==> config.mk <==
export PLATFORM = asap7
export DESIGN_NAME = sprite_anim_bitmap
export DESIGN_NICKNAME = d
export VERILOG_FILES = /design/src/rtl/sprite_pkg.sv /design/src/rtl/sprite_frame_rom.sv /design/src/rtl/sprite_anim_bitmap.sv
export SDC_FILE = /design/constraint.sdc
export NUM_CORES = 1
export LEC_CHECK = 0
export ABC_AREA = 1
export BUFFER_PORTS_ARGS = -buffer_cell BUFx2_ASAP7_75t_R
export CAP_MARGIN = 15
export CORE_ASPECT_RATIO = 2
export CORE_MARGIN = 1
export CORE_UTILIZATION = 40
export CORNER = BC
export DETAILED_ROUTE_END_ITERATION = 6
export PLACE_DENSITY_LB_ADDON = 0.25
export SYNTH_ARGS = -nofsm -noshare
export SYNTH_HDL_FRONTEND = slang
export SYNTH_SLANG_ARGS = --single-unit
export TNS_END_PERCENT = 100
==> constraint.sdc <==
# times in ps, capacitances in fF
create_clock -name clk -period 315 [get_ports clk]
set_input_delay 63 -clock clk [delete_from_list [all_inputs] [get_ports clk]]
set_output_delay 63 -clock clk [all_outputs]
set_load 2 [all_outputs]
==> src/rtl/sprite_pkg.sv <==
// Shared types and sprite artwork for the animated sprite bitmaps.
// Holds the pixel type, the transparent colour key, the sequencer state enum
// and the constant that defines the sprite frames held in sprite_frame_rom.
package sprite_pkg;

  typedef logic [7:0] rgb_t;

  // Pixels equal to this value are not drawn by the objects mux.
  localparam rgb_t TRANSPARENT_ENCODING = 8'hFF;

  typedef enum logic [1:0] {
    IDLE,
    LOOP,
    ONESHOT,
    DONE
  } anim_state_t;

  // Artwork for this sprite: bits [7:6] carry the frame number, [5:3] the row
  // and [2:0] the column (each modulo its field size). Frame 3 therefore has
  // transparent pixels wherever row%8 == 7 and col%8 == 7.
  function automatic rgb_t sprite_pixel(input int frame, input int row, input int col);
    return rgb_t'((frame % 4) * 64 + (row % 8) * 8 + (col % 8));
  endfunction

endpackage

==> src/rtl/sprite_frame_rom.sv <==
// Sprite frame ROM: registered read of one pixel, indexed [frame][row][col].
// Latency 1 clk; no backpressure, one read per clk.
// Ports: clk, reset (sync, active-high), pix_vld/frame/row/col read request,
//        rgb registered pixel (transparent when pix_vld=0 or in reset).
module sprite_frame_rom
  import sprite_pkg::*;
#(
  parameter int OBJECT_WIDTH_X  = 26,
  parameter int OBJECT_HEIGHT_Y = 26,
  parameter int FRAME_COUNT     = 4,
  localparam int FW = (FRAME_COUNT     > 1) ? $clog2(FRAME_COUNT)     : 1,
  localparam int RW = (OBJECT_HEIGHT_Y > 1) ? $clog2(OBJECT_HEIGHT_Y) : 1,
  localparam int CW = (OBJECT_WIDTH_X  > 1) ? $clog2(OBJECT_WIDTH_X)  : 1
) (
  input  logic          clk,
  input  logic          reset,
  input  logic          pix_vld,
  input  logic [FW-1:0] frame,
  input  logic [RW-1:0] row,
  input  logic [CW-1:0] col,
  output rgb_t          rgb
);

  rgb_t rom_mem [FRAME_COUNT][OBJECT_HEIGHT_Y][OBJECT_WIDTH_X];

  for (genvar f = 0; f < FRAME_COUNT; f++) begin : g_frame
    for (genvar r = 0; r < OBJECT_HEIGHT_Y; r++) begin : g_row
      for (genvar c = 0; c < OBJECT_WIDTH_X; c++) begin : g_col
        assign rom_mem[f][r][c] = sprite_pixel(f, r, c);
      end
    end
  end

  always_ff @(posedge clk) begin
    if (reset) begin
      rgb <= TRANSPARENT_ENCODING;
    end else begin
      rgb <= pix_vld ? rom_mem[frame][row][col] : TRANSPARENT_ENCODING;
    end
  end

endmodule

==> src/rtl/sprite_anim_bitmap.sv <==
// Animated sprite bitmap: frame sequencer plus 2-stage pixel lookup.
// Latency 2 clk from offsets to RGBout; no backpressure, one pixel per clk.
// Ports: clk, reset (sync, active-high); startOfFrame/animEnable/playOnce/
//        restart drive the sequencer; mirrorX/offsetX/offsetY/InsideRectangle
//        address the pixel; outputs drawingRequest, RGBout, frameIndex, animDone.
// Build option: SPRITE_MIRROR_EN enables horizontal mirroring via mirrorX.
module sprite_anim_bitmap
  import sprite_pkg::*;
#(
  parameter int OBJECT_WIDTH_X  = 26,
  parameter int OBJECT_HEIGHT_Y = 26,
  parameter int FRAME_COUNT     = 4,
  parameter int FRAME_PERIOD    = 8,
  localparam int FW = (FRAME_COUNT     > 1) ? $clog2(FRAME_COUNT)     : 1,
  localparam int RW = (OBJECT_HEIGHT_Y > 1) ? $clog2(OBJECT_HEIGHT_Y) : 1,
  localparam int CW = (OBJECT_WIDTH_X  > 1) ? $clog2(OBJECT_WIDTH_X)  : 1
) (
  input  logic        clk,
  input  logic        reset,
  input  logic        startOfFrame,
  input  logic        animEnable,
  input  logic        playOnce,
  input  logic        restart,
  input  logic        mirrorX,
  input  logic [10:0] offsetX,
  input  logic [10:0] offsetY,
  input  logic        InsideRectangle,
  output logic        drawingRequest,
  output logic [7:0]  RGBout,
  output logic [3:0]  frameIndex,
  output logic        animDone
);

  localparam logic [7:0] PERIOD_LAST = 8'(FRAME_PERIOD - 1);
  localparam logic [3:0] FRAME_LAST  = 4'(FRAME_COUNT - 1);

  // ---------------- frame sequencer ----------------
  anim_state_t state_q, state_d;
  logic [3:0]  frame_q, frame_d;
  logic [7:0]  period_q, period_d;

  always_ff @(posedge clk) begin
    if (reset) begin
      state_q  <= IDLE;
      frame_q  <= '0;
      period_q <= '0;
    end else begin
      state_q  <= state_d;
      frame_q  <= frame_d;
      period_q <= period_d;
    end
  end

  // Frame only moves on an edge that samples startOfFrame or restart, so a
  // frame switch never lands in the middle of a raster line.
  always_comb begin
    state_d  = state_q;
    frame_d  = frame_q;
    period_d = period_q;
    if (restart) begin
      state_d  = playOnce ? ONESHOT : LOOP;
      frame_d  = '0;
      period_d = '0;
    end else if ((state_q == LOOP || state_q == ONESHOT) && startOfFrame && animEnable) begin
      if (period_q == PERIOD_LAST) begin
        period_d = '0;
        if (frame_q != FRAME_LAST) begin
          frame_d = frame_q + 4'd1;
        end else if (state_q == LOOP) begin
          frame_d = '0;
        end else begin
          // One-shot ran past the last frame: hold it and report done.
          state_d = DONE;
        end
      end else begin
        period_d = period_q + 8'd1;
      end
    end
  end

  assign frameIndex = frame_q;
  assign animDone   = (state_q == DONE);

  // ---------------- pixel path, stage 1 ----------------
  logic          pix_vld;
  logic [CW-1:0] col_sel;

  assign pix_vld = InsideRectangle &&
                   (offsetX < 11'(OBJECT_WIDTH_X)) &&
                   (offsetY < 11'(OBJECT_HEIGHT_Y));

  // Column arithmetic is done at ROM index width; it is exact whenever the
  // pixel is valid, and the result is discarded otherwise.
`ifdef SPRITE_MIRROR_EN
  assign col_sel = mirrorX ? (CW'(OBJECT_WIDTH_X - 1) - CW'(offsetX)) : CW'(offsetX);
`else
  logic unused_mirror;
  assign unused_mirror = mirrorX;
  assign col_sel       = CW'(offsetX);
`endif

  logic          pix_vld_q;
  logic [RW-1:0] row_q;
  logic [CW-1:0] col_q;
  logic [FW-1:0] frm_q;

  // Invalid pixels park the address at 0 so the ROM is never indexed out of range.
  always_ff @(posedge clk) begin
    if (reset) begin
      pix_vld_q <= 1'b0;
      row_q     <= '0;
      col_q     <= '0;
      frm_q     <= '0;
    end else begin
      pix_vld_q <= pix_vld;
      row_q     <= pix_vld ? RW'(offsetY) : '0;
      col_q     <= pix_vld ? col_sel : '0;
      frm_q     <= FW'(frame_q);
    end
  end

  // ---------------- pixel path, stage 2 ----------------
  sprite_frame_rom #(
    .OBJECT_WIDTH_X (OBJECT_WIDTH_X),
    .OBJECT_HEIGHT_Y(OBJECT_HEIGHT_Y),
    .FRAME_COUNT    (FRAME_COUNT)
  ) u_rom (
    .clk    (clk),
    .reset  (reset),
    .pix_vld(pix_vld_q),
    .frame  (frm_q),
    .row    (row_q),
    .col    (col_q),
    .rgb    (RGBout)
  );

  assign drawingRequest = (RGBout != TRANSPARENT_ENCODING);

endmodule

# [Word level (Yosys, flattened, before mapping)]
# Index checks and enable logic that the tools add are counted.
# Widths: inputs -> output; s select.
[totals] register_bits=35 latch_bits=0 ramBits=0 rom_bits=0 inputBits=30 out_inout_bits=14 word_cells=59 mem_count=0
[classes] addsub=2 multipliers=0 div_mod_pow=0 n_lt_le_gt_ge=5 eq_ne=8 n_shift=0 muxes=18 n_bitwise=5 n_reduce_logical=13
[op_table] cell="$bmux 5408 s2" n=1
[op_table] cell="$mux 5408" n=2
[op_table] cell="$bmux 208 s5" n=1
[op_table] cell="$mux 208" n=2
[op_table] cell="$bmux 8 s5" n=1
[op_table] cell="$mux 8" n=3
[op_table] cell="$lt 11x5->1 const B" n=2
[op_table] cell="$ge 6x6->1 const B" n=2
[op_table] cell="$mux 2" n=6
[op_table] cell="$not 5->6" n=2
[op_table] cell="$add 8x1->8 const B" n=1
[op_table] cell="$eq 8x3->1 const B" n=1
[op_table] cell="$mux 4" n=2
[op_table] cell="$ne 8x8->1 const B" n=1
[op_table] cell="$reduce_bool 2->1" n=3
[op_table] cell="$reduce_or 2->1" n=3
[op_table] cell="$add 4x1->4 const B" n=1
[op_table] cell="$eq 2x2->1 const B" n=2
[op_table] cell="$logic_and 1x1->1" n=4
[op_table] cell="$ne 2x2->1 const B" n=2
[op_table] cell="$ne 4x2->1 const B" n=1
[op_table] cell="$reduce_and 4->1" n=1
[op_table] cell="$ge 3x3->1 const B" n=1
[op_table] cell="$not 2->3" n=1
[op_table] cell="other kinds (4)" n=5

# [Logic depth before layout (Yosys ltp)]
[logic_depth] ltp_word=10 ltp_mapped=7 ltp_nobuf=7

# [By module]
# Synthesis repeated with hierarchy kept, for this count alone.
[hier_totals] hier_cells=197 area_unflattened_um2=25.850
[modules_own_cells] module="sprite_anim_bitmap" instances=1 cells_each=157 area_each_um2=20.412 seq_area_each_um2=7.873
[modules_own_cells] module="sprite_frame_rom" instances=1 cells_each=40 area_each_um2=5.438 seq_area_each_um2=2.333

# [Worst setup path after synthesis]
# No wires, ideal clock.
[synth_path] path_kind="input to register" from="in reset" to="reg col_q[0]" setup_time_ps=15.3 arrival_ps=159.2 required_ps=299.7 path_slack_ps=140.5 path_stages=5 n_path_buf=2 path_cell_list="BUFx3 OR4x1 NOR3x1 BUFx3 AND3x1"
[synth_via] elab_chain_len=1
[synth_rtl] element="from (decl)" line="sprite_anim_bitmap.sv:19" text="input logic reset,"
[synth_rtl] element="$reduce_or 2->1 (no source line)"
[synth_rtl] element="to (signal assigned)" line="sprite_anim_bitmap.sv:117" text="col_q <= pix_vld ? col_sel : '0;"
[synth_rtl] element="to (decl)" line="sprite_anim_bitmap.sv:104" text="logic [CW-1:0] col_q;"
# No other way between the ends.
# A chain may end at the register's enable or synchronous reset.

# [Final worst setup path]
[layout_path] from="reg u_rom.rgb[5]" to="out drawingRequest"
[layout_via] elab_chain_len=1
[layout_rtl] element="from (decl)" line="sprite_frame_rom.sv:21" text="output rgb_t rgb"
[layout_rtl] element="from (signal assigned)" line="sprite_frame_rom.sv:38" text="rgb <= pix_vld ? rom_mem[frame][row][col] : TRANSPARENT_ENCODING;"
[layout_rtl] element="$ne 8x8->1" line="sprite_anim_bitmap.sv:137" text="assign drawingRequest = (RGBout != TRANSPARENT_ENCODING);"
[layout_rtl] element="to (decl)" line="sprite_anim_bitmap.sv:28" text="output logic drawingRequest,"
# No other way between the ends.

==> impl_metrics.ini <==
[run_status]
outcome = complete, no violations

[global_route]
grt_overflow_total = 0
grt_max_degree = 14
grt_pass1_vias = 1620
track_usage = 0.04878
grt_pass1_wl_um = 627

[critical_path]
crit_start = u_rom.rgb[5]
required_ps = 252
critPathLaunchType = flip-flop
r2r_start = frameIndex[0]
worstSetupEndpointType = primary output
max_stage_delay_ps = 40
worstPathCellList = OR4x1 -> OR5x1 -> BUFx2
cp_top_family = simple AND/OR/NAND/NOR gates
critical_path.max_fanout = 2
crit_path_top_delay_cell = DFFHQNx1
worst_ep_arrival_time_ps = 151
path_class = reg2out
critical_path_buf_inv_count = 1

[sta]
rsz0062_at_grt = no
setup_viol = 0
fmax_mhz = 4666
worstMarginPinSlew_ps = 62.01
final-hold-violation-count = 0
post-route-period-util = 0.6804
slew_viol_final = 0
fin_ws_ps = 100.7
timing.slew.headroom = 0.8062
fin_skew_ps = 2.700
min_period_ps = 214.3
tns_ps = 0

[synthesis]
synth-async-reset-ratio = 0
netlist.area_leader.share = 0.4255
synthMostInstantiatedCell = DFFHQNx1
synth_top_cell_by_area = DFFHQNx1
netlist_area_um2 = 23.98
avgSynthCellArea_um2 = 0.1318
yosys_warnings = 1
synth_cells = 182
synth_area_leaders = DFFHQNx1, NOR2x1, NAND2x1
ys_seq_area_frac = 0.4255
synth_cell_types = 25
synth_ff_type = DFFHQNx1
synth.net_count = 212
synthTopCellsByCount = DFFHQNx1, INVx1, NOR2x1
synth-seq-cells = 35

[cells_and_area]
fillCellCount = 315
seq_area_um2 = 10.21
diodes = 0
fin_cells = 308
multi_input_area_um2 = 11.90
layout-drive-gt1-share = 0.3026
fin_nets = 257
area_delta_synth_final_pct = 27.36

[detailed_routing]
avgRoutedWirePerCell_um = 1.114
wirelength_um = 343
m4_length_um = 34
drt-m2-wl_um = 137
antenna_left = 0
dr.pass1.iters = 2
wl_m3_um = 159
vias = 1520
drc = 0
avgViaCountPerCell = 4.935
drt-initial-drc-count = 17

[power]
p_total_w = 0.0003774
p_leak_nw = 17.97
ir_drop_mv = 8.338
powerDensity_nw_per_um2 = 12360

[cts]
clockBufferDepth = 2
clk_latency_ps = 42
ctsResizeCount = 0
postCtsHoldBufs = 0
cts_tree = built
cts_root_buf = BUFx4
cts_inserted_buffers = 5
htree_levels = 2
cts.sinks = 35
postCtsSetupBuffers = 0
clk_pin_slew_ps = 17

[placement]
dpl.hpwl_um = 292.1
gp_congestion = 0.5103
port_buffers = 42
pre_cts_slack_ps = 129.3
dp.cells = 300

[floorplanning]
io_pins = 44
die-area_um2 = 96.80
rows = 40
die_y_um = 12.95
initial_core_util = 0.4112
core-area_um2 = 58.32
dieWidth_um = 7.475

[worst_hold_path]
worstHoldStart = offsetY[0]
hold_path.class = in2reg

[run]
cap_violations = 0
## cell type report
type                       count  area share
tap                           80     0.07637
inverter                      32     0.05060
timing repair buffer          42      0.1002
sequential                    35      0.3341
clock inverter                 1    0.003819
multi-input combinational    111      0.3895
clock buffer                   7     0.04535
## cells in the final DEF, fill, tap and decap left out, types with 6 or more instances in the layout
cell       n
BUFx2     42
NOR2x1    17
DFFHQNx1  35
OR4x1     11
AND3x1    15
AO21x1    10
INVx1     27
NAND2x1   16
AOI21x1   10
NAND3x1    6
## cells by family (layout without fill, tap and decap cells)
kind of cell,after synthesis,after routing,synth area share
AO/OA/AOI/OAI,28,28,0.1289
XOR/XNOR,5,5,0.03404
buffers and inverters,36,82,0.07842
flip-flops,35,35,0.4255
AND/OR/NAND/NOR,78,78,0.3331
## final timing paths
kind / cells after the start / endpoint / slack (ps)
worst max-delay path: 3 / drawingRequest / 101
worst min-delay path: 2 / row_q[0] / 30
worst max register to register: 6 / state_q[0] / 138
worst min register to register: 2 / u_rom.rgb[0] / 40
## routing by layer
layer | up-vias | GRT usage | part of all wire
M1 | 684 | - | -
M3 | 66 | 0.09446 | 0.46
M7 | - | 0 | 0
M5 | 0 | 0.01952 | 0.035
M2 | 760 | 0.09927 | 0.40
M6 | 0 | 0 | 0
M4 | 10 | 0.02667 | 0.099
## through the flow
step / util / area (um2) / hold slack, ps
floorplan: - / 23.98 / 40.77
finish: 0.5238 / 30.55 / 30.23
CTS: 0.5238 / 30.55 / 29.43
detailed placement: 0.4980 / 29.04 / 41.27
global route: 0.5238 / 30.55 / 28.72
global placement: 0.4980 / 29.04 / 41.33
## flip-flops by register name, indices dropped and copies added (netlist names)
name        cells
pix_vld_q       1
frm_q           2
col_q           5
period_q        8
state_q         2
frameIndex      4
u_rom.rgb       8
row_q           5
## where the power goes
part / internal [W] / switching (W) / total, W / leakage [nW]
Clock: 0.000125 / 0.0000643 / 0.000190 / 1.39
Combinational: 0.00000961 / 0.00000981 / 0.0000194 / 11.1
Sequential: 0.000167 / 0.00000109 / 0.000168 / 5.44
Total: 0.000302 / 0.0000752 / 0.000377 / 18.0
Power figures use the tool's default switching activity.
